## src/rtl/reg_write_scoreboard.sv

```systemverilog
// Register write scoreboard: tracks pending scalar/vector register writes,
// blocks RAW/WAW hazards at issue and emits fixed-latency writeback strobes.
module reg_write_scoreboard #(
  parameter int REG_ADDR_W  = 4,
  parameter int WB_LAT      = 3,
  parameter int VEC_OP_MIN  = 12,
  parameter int LOAD_S_CODE = 0,
  parameter int LOAD_V_CODE = 15
) (
  input  logic                           clk,
  input  logic                           rst_n,
  input  logic                           issue_valid,
  input  logic [1:0]                     op_type,
  input  logic [3:0]                     op_code,
  input  logic [REG_ADDR_W-1:0]          rd,
  input  logic [REG_ADDR_W-1:0]          rs1,
  input  logic [REG_ADDR_W-1:0]          rs2,
  input  logic                           rs_vec,
  input  logic                           flush,
  output logic                           issue_ready,
  output logic                           stall,
  output logic                           wb_we,
  output logic                           wb_we_v,
  output logic [REG_ADDR_W-1:0]          wb_rd,
  output logic [2**REG_ADDR_W-1:0]       busy_s,
  output logic [2**REG_ADDR_W-1:0]       busy_v,
  output logic [$clog2(WB_LAT+1)-1:0]    pending_cnt
);

  localparam int NREG  = 2**REG_ADDR_W;
  localparam int CNT_W = $clog2(WB_LAT+1);
  localparam logic [NREG-1:0] NOT_REG0 = {{(NREG-1){1'b1}}, 1'b0};

  logic isScalar;
  logic isVector;
  logic hazard;
  logic acceptS;
  logic acceptV;
  logic acceptW;
  logic wbActive;

  logic [WB_LAT-1:0]                 stgWe;
  logic [WB_LAT-1:0]                 stgWeV;
  logic [WB_LAT-1:0][REG_ADDR_W-1:0] stgRd;

  logic [NREG-1:0] busyS;
  logic [NREG-1:0] busyV;
  logic [NREG-1:0] busySNext;
  logic [NREG-1:0] busyVNext;
  logic [NREG-1:0] rdHot;
  logic [NREG-1:0] wbHot;
  logic [NREG-1:0] srcBusy;
  logic [CNT_W-1:0] pendingCnt;
  logic [CNT_W-1:0] pendingNext;

  always_comb begin
    isScalar = 1'b0;
    isVector = 1'b0;
    if (rd != '0) begin
      if (!op_type[1]) begin
        if (int'(op_code) < VEC_OP_MIN) isScalar = 1'b1;
        else                            isVector = 1'b1;
      end else if (op_type == 2'b10) begin
        if (int'(op_code) == LOAD_S_CODE)      isScalar = 1'b1;
        else if (int'(op_code) == LOAD_V_CODE) isVector = 1'b1;
      end
    end
  end

  genvar gi;
  generate
    for (gi = 0; gi < NREG; gi++) begin : g_hot
      assign rdHot[gi] = (rd == REG_ADDR_W'(gi));
      assign wbHot[gi] = (stgRd[WB_LAT-1] == REG_ADDR_W'(gi));
    end
  endgenerate

  // The writeback stage keeps its register busy through its strobe cycle (no bypass).
  assign srcBusy = rs_vec ? busyV : busyS;
  assign hazard  = srcBusy[rs1] | srcBusy[rs2] |
                   (isScalar & busyS[rd]) | (isVector & busyV[rd]);

  assign issue_ready = issue_valid & ~hazard & ~flush;
  assign stall       = issue_valid & ~issue_ready;

  assign acceptS  = issue_ready & isScalar;
  assign acceptV  = issue_ready & isVector;
  assign acceptW  = acceptS | acceptV;
  assign wbActive = stgWe[WB_LAT-1] | stgWeV[WB_LAT-1];

  always_ff @(posedge clk or negedge rst_n) begin
    if (!rst_n) begin
      stgWe  <= '0;
      stgWeV <= '0;
      stgRd  <= '0;
    end else if (flush) begin
      // The stage strobing now retires at this edge; everything younger is dropped.
      stgWe  <= '0;
      stgWeV <= '0;
      stgRd  <= '0;
    end else begin
      stgWe[0]  <= acceptS;
      stgWeV[0] <= acceptV;
      stgRd[0]  <= acceptW ? rd : '0;
      for (int i = 1; i < WB_LAT; i++) begin
        stgWe[i]  <= stgWe[i-1];
        stgWeV[i] <= stgWeV[i-1];
        stgRd[i]  <= stgRd[i-1];
      end
    end
  end

  always_comb begin
    logic [NREG-1:0] keepS;
    logic [NREG-1:0] keepV;
    logic [NREG-1:0] clrS;
    logic [NREG-1:0] clrV;
    logic [CNT_W-1:0] keepCnt;
    clrS  = stgWe[WB_LAT-1]  ? wbHot : '0;
    clrV  = stgWeV[WB_LAT-1] ? wbHot : '0;
    // Flush keeps only the writeback in progress, which then retires normally.
    keepS = flush ? (busyS & clrS) : busyS;
    keepV = flush ? (busyV & clrV) : busyV;
    busySNext = ((keepS & ~clrS) | (acceptS ? rdHot : '0)) & NOT_REG0;
    busyVNext = ((keepV & ~clrV) | (acceptV ? rdHot : '0)) & NOT_REG0;

    keepCnt = flush ? (wbActive ? CNT_W'(1) : '0) : pendingCnt;
    pendingNext = keepCnt;
    if (acceptW && !wbActive)      pendingNext = keepCnt + CNT_W'(1);
    else if (!acceptW && wbActive) pendingNext = keepCnt - CNT_W'(1);
  end

  always_ff @(posedge clk or negedge rst_n) begin
    if (!rst_n) begin
      busyS      <= '0;
      busyV      <= '0;
      pendingCnt <= '0;
    end else begin
      busyS      <= busySNext;
      busyV      <= busyVNext;
      pendingCnt <= pendingNext;
    end
  end

  assign wb_we       = stgWe[WB_LAT-1];
  assign wb_we_v     = stgWeV[WB_LAT-1];
  assign wb_rd       = stgRd[WB_LAT-1];
  assign busy_s      = busyS;
  assign busy_v      = busyV;
  assign pending_cnt = pendingCnt;

endmodule

```

## config.mk

```make
export PLATFORM = ihp-sg13g2
export DESIGN_NAME = reg_write_scoreboard
export DESIGN_NICKNAME = d
export VERILOG_FILES = /design/src/rtl/reg_write_scoreboard.sv
export SDC_FILE = /design/constraint.sdc
export NUM_CORES = 1
export LEC_CHECK = 0
export BUFFER_PORTS_ARGS = -buffer_cell sg13g2_buf_2
export CELL_PAD_IN_SITES_DETAIL_PLACEMENT = 2
export CELL_PAD_IN_SITES_GLOBAL_PLACEMENT = 2
export CORE_MARGIN = 22
export CORE_UTILIZATION = 37
export DETAILED_ROUTE_END_ITERATION = 10
export HOLD_SLACK_MARGIN = 0.02
export PLACE_DENSITY = 0.83
export SYNTH_ARGS = -nofsm -noshare
export SYNTH_HDL_FRONTEND = slang
export SYNTH_SLANG_ARGS = --single-unit
export TNS_END_PERCENT = 5
```

## constraint.sdc

```tcl
create_clock -name clk -period 1.8 [get_ports clk]
set_input_delay 0 -clock clk [delete_from_list [all_inputs] [get_ports clk]]
set_output_delay 0 -clock clk [all_outputs]
set_load 0.1 [all_outputs]
```

==> results of run 1 <==
[state kept, by name (all words and copies together), names as in the netlist]
register / flops
busy_s: 15
busy_v: 15
stgRd: 8
wb_rd: 4
stgWeV: 3
stgWe: 3
pending_cnt: 2
[through the flow]
stage	setup slack, ns	instances
5_1_grt	-0.0230	436
2_1_floorplan	0.117	345
6_report	0.0906	436
3_5_place_dp	0.0659	416
3_3_place_gp	0.147	416
4_1_cts	0.0345	435
[tightest hold or removal path, cell delays in order]
cell     delay, ns
buf_2         0.10
nand3_1       0.08
o21ai_1       0.06
[area by class of cell]
type	count	area, sq um
fillers	1015	8590
multi-input cells	258	2920
flip-flops and latches	50	2450
repair buffers	103	918
clock buffers	9	131
inverters	8	43.5
clock inverters	6	32.7
tie cells	2	14.5
[power groups by stage]
stage / Sequential [mW] / Clock [mW] / Combinational (mW)
CTS: 1.52 / 0.449 / 0.262
global route: 1.52 / 0.485 / 0.280
finish: 1.52 / 0.441 / 0.263
floorplan: 1.57 / 0 / 0.161
global placement: 1.54 / 0 / 0.250
detailed placement: 1.54 / 0 / 0.256
[cell families (layout without fill, tap and decap cells)]
kind of cell	Yosys count	after routing	synth area share, %
compound gates	79	79	13.3
buf+inv	35	126	7.18
simple gates	152	152	23.8
flops	50	50	42.3
other cells	1	2	0.125
mux	26	26	13.0
xor+xnor	1	1	0.251
[cells in the final DEF (no fill, tap or decap), types with 10 or more instances in the layout]
cell | netlist | final
inv_1 | 8 | 14
nor2b_1 | 54 | 54
nand2_1 | 27 | 27
o21ai_1 | 62 | 62
nand2b_1 | 12 | 12
mux2_1 | 12 | 12
buf_4 | 5 | 11
nand3_1 | 10 | 10
mux4_1 | 14 | 14
dfrbpq_1 | 50 | 50
buf_1 | 13 | 31
buf_2 | 2 | 66
[what timing repair did]
item | 4_1_cts | 5_1_grt
setup buffers | 0 | 1
endpoints found under the hold margin | 8 | 0
resized for setup | 0 | 2
endpoints found under the setup margin | 0 | 9
hold buffers | 4 | 0
[synth_stat cells (2+ instances only)]
cell	n
a21o_1	2
a21oi_1	5
a221oi_1	8
a22oi_1	2
and2_1	8
and4_1	2
buf_1	13
buf_2	2
buf_4	5
buf_8	6
dfrbpq_1	50
inv_1	8
mux2_1	12
mux4_1	14
nand2_1	27
nand2b_1	12
nand3_1	10
nand3b_1	3
nor2_1	9
nor2_2	2
nor2b_1	54
nor3_1	9
nor4_1	4
o21ai_1	62
or2_1	6
or4_1	2
[worst paths after layout]
path,start,endpoint,slack (ns),cells after the start
worst max-delay path,rd[3],busy_v[3],0.09,11
worst min-delay path,rd[0],busy_s[3],0.05,3
worst max register to register,busy_v[3],busy_v[3],0.10,9
worst min register to register,stgWe[1],stgWe[2],0.26,1
max in group asynchronous,rst_n,busy_v[3],0.90,4
min in group asynchronous,rst_n,busy_s[13],0.39,2
[routing by layer]
layer	wire [um]	global-route usage, %	vias up
Metal1	-	-	1445
Metal2	8610	19.6	1372
Metal3	6740	11.1	43
Metal4	432	0.0791	0
Metal5	0	0	-
==> results.yml, run 1 <==
run_status:
  status: "completed"
worst_setup_path:
  cp_max_fo: 7
  crit_type: "in2reg"
  start_kind: "input port"
  cp_top_family: "buffers and inverters"
  end_kind: "flip-flop"
  path_buf_inv: 4
  slowest_delay_ns: 0.36
  worst_path_max_delay_cell: "dlygate4sd3_1"
  cp.arrival_ns: 1.81
  cp.required_ns: 1.90
  path_cells: "dlygate4sd3_1 > buf_2 > nor2_2 > a221oi_1 > and3_1 > a221oi_1 > nand4_1 > buf_1 > or2_1 > buf_2 > o21ai_1"
grt:
  grt-ovfl-total: 0
  grt_pass1_vias: 3033
  track_usage_pct: 7.43
  grt_max_degree: 9
  grt_antenna_before_repair: 0
  grt_pass1_wl_um: 23500
yosys:
  netlist.area_leader.share_pct: 42.3
  synthDistinctLibCells: 33
  netlist_area_sq_um: 5790
  ys_ff_latch: 50
  yosys_warnings: 1
  synth_ff_type: "dfrbpq_1"
  synth.area.top_cells: "dfrbpq_1 (42%), o21ai_1 (9.7%), mux4_1 (9.2%)"
  postSynthAreaPerCell_sq_um: 16.8
  yosys.area.top_type: "dfrbpq_1"
  syn_inst: 344
  synth-seq-area-share_pct: 42.3
power_and_ir_drop:
  cellPowerDensity_nw_per_um2: 342
  seq_power_share_pct: 68.3
  power_frac_clock_pct: 19.8
  total_power_mw: 2.23
  leakage_nw: 555
  peakVddDrop_v: 0.00452
  pwr-share-comb_pct: 11.8
  swShare_pct: 18.5
  p_int_mw: 1.81
  p_switching_mw: 0.412
timing:
  report.final.slew_viol_count: 0
  setup_viol: 0
  finalSetupTns_ns: 0
  hold_viol: 0
  period_share_pct: 95.0
  holdWs_ns: 0.0493
  tightest_slew_ns: 0.391
  max_freq_ghz: 0.585
  period_minus_slack_ns: 1.71
  drv_fanout: 0
  finClkSkew_ns: 0.00489
  relSlewSlack_pct: 84.4
job:
  drv_cap: 0
clocking:
  cts_tree: "done"
  clkSlewWorstSetupHoldPaths_ns: 0.05
  cts_root_buf: "buf_4"
  numCtsBuffers: 9
  clock_latency_ns: 0.23
  clockBufferDepth: 2
  cts.sinks: 50
  h-tree-depth: 3
finish:
  fin_nets: 455
  final_util_pct: 43.1
  fin_area_sq_um: 6500
  syn2layout_area_growth_pct: 12.4
  antenna_cells: 0
  drive_gt1_share_pct: 18.3
min_path:
  hold_path_class: "in2reg"
floorplan:
  tapCellCount: 0
  dieHeight_um: 169
  io-pin-count: 65
  die_w_um: 169
  start_util_pct: 38.3
  coreArea_sq_um: 15100
  num_rows: 32
  die-area_sq_um: 28600
placed_design:
  dp_hpwl_um: 13000
  gp_congestion: 0.520
  place_area_sq_um: 6260
  io_buffer_count: 62
route:
  drt.antenna.violating_nets: 0
  via_per_inst: 6.56
  firstDrtPassIters: 4
  vias: 2860
  drc: 0
  wire_per_inst_um: 36.2
  drtIter0Drc: 131
  drt-total-wl_um: 15800
(Power assumes the default switching activity.)
==> run 2: changes to the inputs <==
ABC_CLOCK_PERIOD_IN_PS = 1800   (was unset)
RECOVER_POWER = 100   (was unset)
==> run 2 against run 1 <==
Flip-flop and latch count unchanged. Combinational power about the same. Routed wire length down 0.39%. Critical path depth unchanged. Clock-buffer cell count unchanged. Global-route usage unchanged. Setup slack better by 0.011 ns. Utilization down 0.48 points. First-iteration DRC count up 9.9%. Largest power group unchanged.
==> results.yml, run 2 (synthesis results as in run 1) <==
run_status:
  status: "completed"
timing:
  relSlewSlack_pct: 82.0
  max_freq_ghz: 0.589
  hold_viol: 0
  period_share_pct: 94.3
  period_minus_slack_ns: 1.70
  finalSetupTns_ns: 0
  setup_viol: 0
  report.final.slew_viol_count: 0
  final.setup.worst_slack_ns: 0.102
  tightest_slew_ns: 0.453
  drv_fanout: 0
  finClkSkew_ns: 0.00456
placed_design:
  pre_cts_slack_ns: 0.0659
  gp_congestion: 0.520
  io_buffer_count: 62
  dp.cells: 416
  dp_hpwl_um: 13000
grt:
  use_metal2_pct: 19.6
  grt_pass1_wl_um: 23500
  grt.metal3_usage_pct: 11.1
  grt_antenna_before_repair: 0
  grt_max_degree: 9
  grt-ovfl-total: 0
  gr-usage-metal4_pct: 0.0791
  track_usage_pct: 7.43
  grt_pass1_vias: 3033
  top_usage_layer: "Metal2"
clocking:
  clockBufferDepth: 2
  cts.sinks: 50
  cts_tree: "done"
  numCtsBuffers: 9
  h-tree-depth: 3
  cts_root_buf: "buf_4"
  clkSlewWorstSetupHoldPaths_ns: 0.05
  clock_latency_ns: 0.23
worst_setup_path:
  cp.arrival_ns: 1.80
  cp.required_ns: 1.90
  start_kind: "input port"
  end_kind: "flip-flop"
  cp_max_fo: 7
  crit_type: "in2reg"
floorplan:
  die_w_um: 169
  io-pin-count: 65
  tapCellCount: 0
  coreArea_sq_um: 15100
  dieHeight_um: 169
  die-area_sq_um: 28600
  start_util_pct: 38.3
  num_rows: 32
finish:
  antenna_cells: 0
  syn2layout_area_growth_pct: 11.1
  final_cell_mix: "buf_1 (71), o21ai_1 (62), nor2b_1 (54)"
  stdcell_count: 436
  final_common_cell: "buf_1"
  drive_gt1_share_pct: 9.17
  fin_nets: 455
power_and_ir_drop:
  cellPowerDensity_nw_per_um2: 346
  peakVddDrop_v: 0.00453
  total_power_mw: 2.22
  leakage_nw: 554
route:
  via_per_inst: 6.52
  drt-total-wl_um: 15700
  drc: 0
  vias: 2842
  drt.antenna.violating_nets: 0
  firstDrtPassIters: 4
  wire_per_inst_um: 36.1
  drtIter0Drc: 144
min_path:
  hold_path_class: "in2reg"
job:
  drv_cap: 0
[run 2: worst paths after layout]
| kind | start | endpoint | slack, ns | cells past startpoint |
|---|---|---|---|---|
| min reg2reg | stgWe[1] | stgWe[2] | 0.26 | 1 |
| max | rd[3] | busy_v[3] | 0.10 | 11 |
| max reg2reg | busy_v[3] | busy_v[3] | 0.12 | 9 |
| max in group asynchronous | rst_n | busy_s[6] | 0.83 | 4 |
| min in group asynchronous | rst_n | busy_s[13] | 0.47 | 2 |
| min | rd[0] | busy_s[3] | 0.05 | 3 |
[run 2: power breakdown]
| part | internal (mW) | switching [mW] | total (mW) |
|---|---|---|---|
| logic | 0.103 | 0.158 | 0.261 |
| clock network | 0.194 | 0.246 | 0.441 |
| registers | 1.51 | 0.00770 | 1.52 |
[run 2: per-layer routing]
metal	routed length [um]	up-vias
Metal2	8700	1358
Metal3	6690	38
Metal4	338	0
Metal1	-	1446
Metal5	0	-
[run 2: worst max-delay path: stages]
cell and delay, ns:
dlygate4sd3_1 0.36, buf_2 0.12, nor2_2 0.11, a221oi_1 0.21
and3_1 0.14, a221oi_1 0.20, nand4_1 0.16, buf_1 0.11
or2_1 0.14, buf_2 0.14, o21ai_1 0.11
[run 2: final cells by class]
| class | instances | area (sq um) |
|---|---|---|
| clock buffer | 9 | 131 |
| tie | 2 | 14.5 |
| multi-input combinational | 258 | 2920 |
| sequential | 50 | 2450 |
| timing repair buffer | 103 | 846 |
| fill | 1039 | 8660 |
| inverter | 8 | 43.5 |
| clock inverter | 6 | 32.7 |
[run 2: metrics by stage]
| stage | hold WS [ns] | utilization [%] | instance area (sq um) |
|---|---|---|---|
| 2_1_floorplan | 0.0865 | - | 5800 |
| 3_3_place_gp | 0.227 | 41.5 | 6260 |
| 3_5_place_dp | 0.227 | 41.5 | 6260 |
| 4_1_cts | 0.0363 | 43.0 | 6490 |
| 5_1_grt | 0.0334 | 42.6 | 6430 |
| 6_report | 0.0480 | 42.6 | 6430 |
[run 2: repair_timing]
item                       4_1_cts  5_1_grt
gates resized for setup          0        2
hold endpoints to repair         8        0
hold buffers                     4        0
setup buffers                    0        1
setup endpoints to repair        0        9
==> run 3: changes to the inputs <==
REMOVE_ABC_BUFFERS = 1   (was unset)
==> run 3 against run 2 <==
Clock skew fell by 0.00077 ns. Clock-buffer cell count unchanged. Clock power grew 2%. Worst hold slack improved by 0.022 ns. Sequential power is essentially flat. Fmax up 1.3%. Critical path depth decreased by 1. Cell area is 0.34% lower. Largest cell class unchanged. Sequential share of layout area increased by 0.13 points. First-iteration DRC count up 11%. Highest routed layer unchanged. Largest power group unchanged.
==> results.yml, run 3 (synthesis results as in run 1) <==
timing:
  relSlewSlack_pct: 82.3
  finalSetupTns_ns: 0
  rsz0062_at_grt: "no"
  tightest_slew_ns: 0.443
  period_minus_slack_ns: 1.68
  setup_viol: 0
  final.setup.worst_slack_ns: 0.124
  report.final.slew_viol_count: 0
  max_freq_ghz: 0.597
  drv_fanout: 0
  period_share_pct: 93.1
  hold_viol: 0
  finClkSkew_ns: 0.00379
route:
  drt-total-wl_um: 16000
  firstDrtPassIters: 4
  via_per_inst: 6.65
  drt.antenna.violating_nets: 0
  drtIter0Drc: 160
  wire_per_inst_um: 36.7
  drc: 0
  vias: 2894
min_path:
  hold_path_class: "in2reg"
placed_design:
  dp_hpwl_um: 12700
  gp_congestion: 0.537
  pre_cts_slack_ns: 0.0888
  place_area_sq_um: 6270
  io_buffer_count: 62
worst_setup_path:
  cp.arrival_ns: 1.68
  crit_top_cell: "buf_2"
  slowest_delay_ns: 0.35
  cp_max_fo: 6
  path_buf_inv: 5
  path_cells: "dlygate4sd3_1 > buf_2 > nor2b_1 > nand3_1 > and3_1 > a221oi_1 > nand4_1 > buf_1 > inv_1 > buf_2"
  cp_top_family: "buffers and inverters"
  crit_type: "in2out"
  cp.required_ns: 1.80
  worst_path_max_delay_cell: "dlygate4sd3_1"
  end_kind: "output pin"
  start_kind: "input port"
floorplan:
  tapCellCount: 0
  die-area_sq_um: 28600
  die_w_um: 169
  num_rows: 32
  start_util_pct: 38.3
  io-pin-count: 65
  coreArea_sq_um: 15100
  dieHeight_um: 169
power_and_ir_drop:
  leakage_nw: 552
  cellPowerDensity_nw_per_um2: 348
  peakVddDrop_v: 0.00409
  total_power_mw: 2.23
grt:
  grt_max_degree: 9
  grt_pass1_wl_um: 23700
  grt_antenna_before_repair: 0
  grt-ovfl-total: 0
  grt_pass1_vias: 3036
  track_usage_pct: 7.55
finish:
  syn2layout_area_growth_pct: 10.8
  final_common_cell: "buf_1"
  fin_area_sq_um: 6410
  fillers: 1047
  drive_gt1_share_pct: 8.51
  final_util_pct: 42.5
  fin_nets: 454
  final_cell_mix: "buf_1 (75), o21ai_1 (62), nor2b_1 (54)"
  antenna_cells: 0
clocking:
  clock_latency_ns: 0.25
  cts_tree: "done"
  h-tree-depth: 3
  cts.sinks: 50
  clkSlewWorstSetupHoldPaths_ns: 0.05
  cts_root_buf: "buf_4"
  clockBufferDepth: 2
  numCtsBuffers: 9
run_status:
  status: "completed"
job:
  drv_cap: 0
-- run 3: changes by cell type in the layout (fill, tap and decap cells not counted) --
cell           previous run  this run
buf_1                    71        75
dlygate4sd3_1             4         2
buf_4                    11        10
buf_2                    26        23
buf_8                     0         1
-- run 3: final cells by class --
class,count,area [sq um],share of cell area (%)
clock inverter,6,32.7,0.509
sequential,50,2450,38.2
clock buffer,9,131,2.04
inverter,8,43.5,0.679
tie,2,14.5,0.226
timing repair buffer,102,824,12.9
multi-input combinational,258,2920,45.5
-- run 3: final timing paths --
check | start | slack (ns) | endpoint | cells after the start
worst max-delay path | rd[3] | 0.12 | issue_ready | 10
worst min-delay path | rd[0] | 0.07 | busy_v[15] | 3
min in group asynchronous | rst_n | 0.37 | wb_rd[2] | 2
worst min register to register | stgWeV[0] | 0.26 | stgWeV[1] | 1
worst max register to register | busy_v[4] | 0.15 | busy_v[5] | 8
max in group asynchronous | rst_n | 0.88 | busy_v[1] | 4
-- run 3: power breakdown --
part	switching [mW]	internal (mW)
logic	0.158	0.101
clock network	0.257	0.194
registers	0.00720	1.51
-- run 3: repair_timing --
action                                 in CTS  in global routing
hold buffers                                2                  0
setup endpoints to repair                   0                  7
setup buffers                               0                  2
endpoints found under the hold margin       2                  0
resized for setup                           0                  2
-- run 3: layer usage --
layer | track usage [%] | up-vias | wire (um)
Metal5 | 0 | - | 0
Metal4 | 0.0158 | 0 | 296
Metal3 | 11.2 | 41 | 6820
Metal2 | 20.0 | 1413 | 8840
Metal1 | - | 1440 | -
-- run 3: per-stage QoR --
stage                     std cells  hold WS, ns
after floorplan                 318       0.0528
after global placement          416        0.218
after detailed placement        416        0.215
after CTS                       433       0.0469
after global routing            435       0.0739
final                           435       0.0698
-- run 3: worst min-delay path: cells and delay by family --
kind            cells  cell delay [ns]
buf+inv             1             0.13
simple gates        1             0.09
compound gates      1             0.06
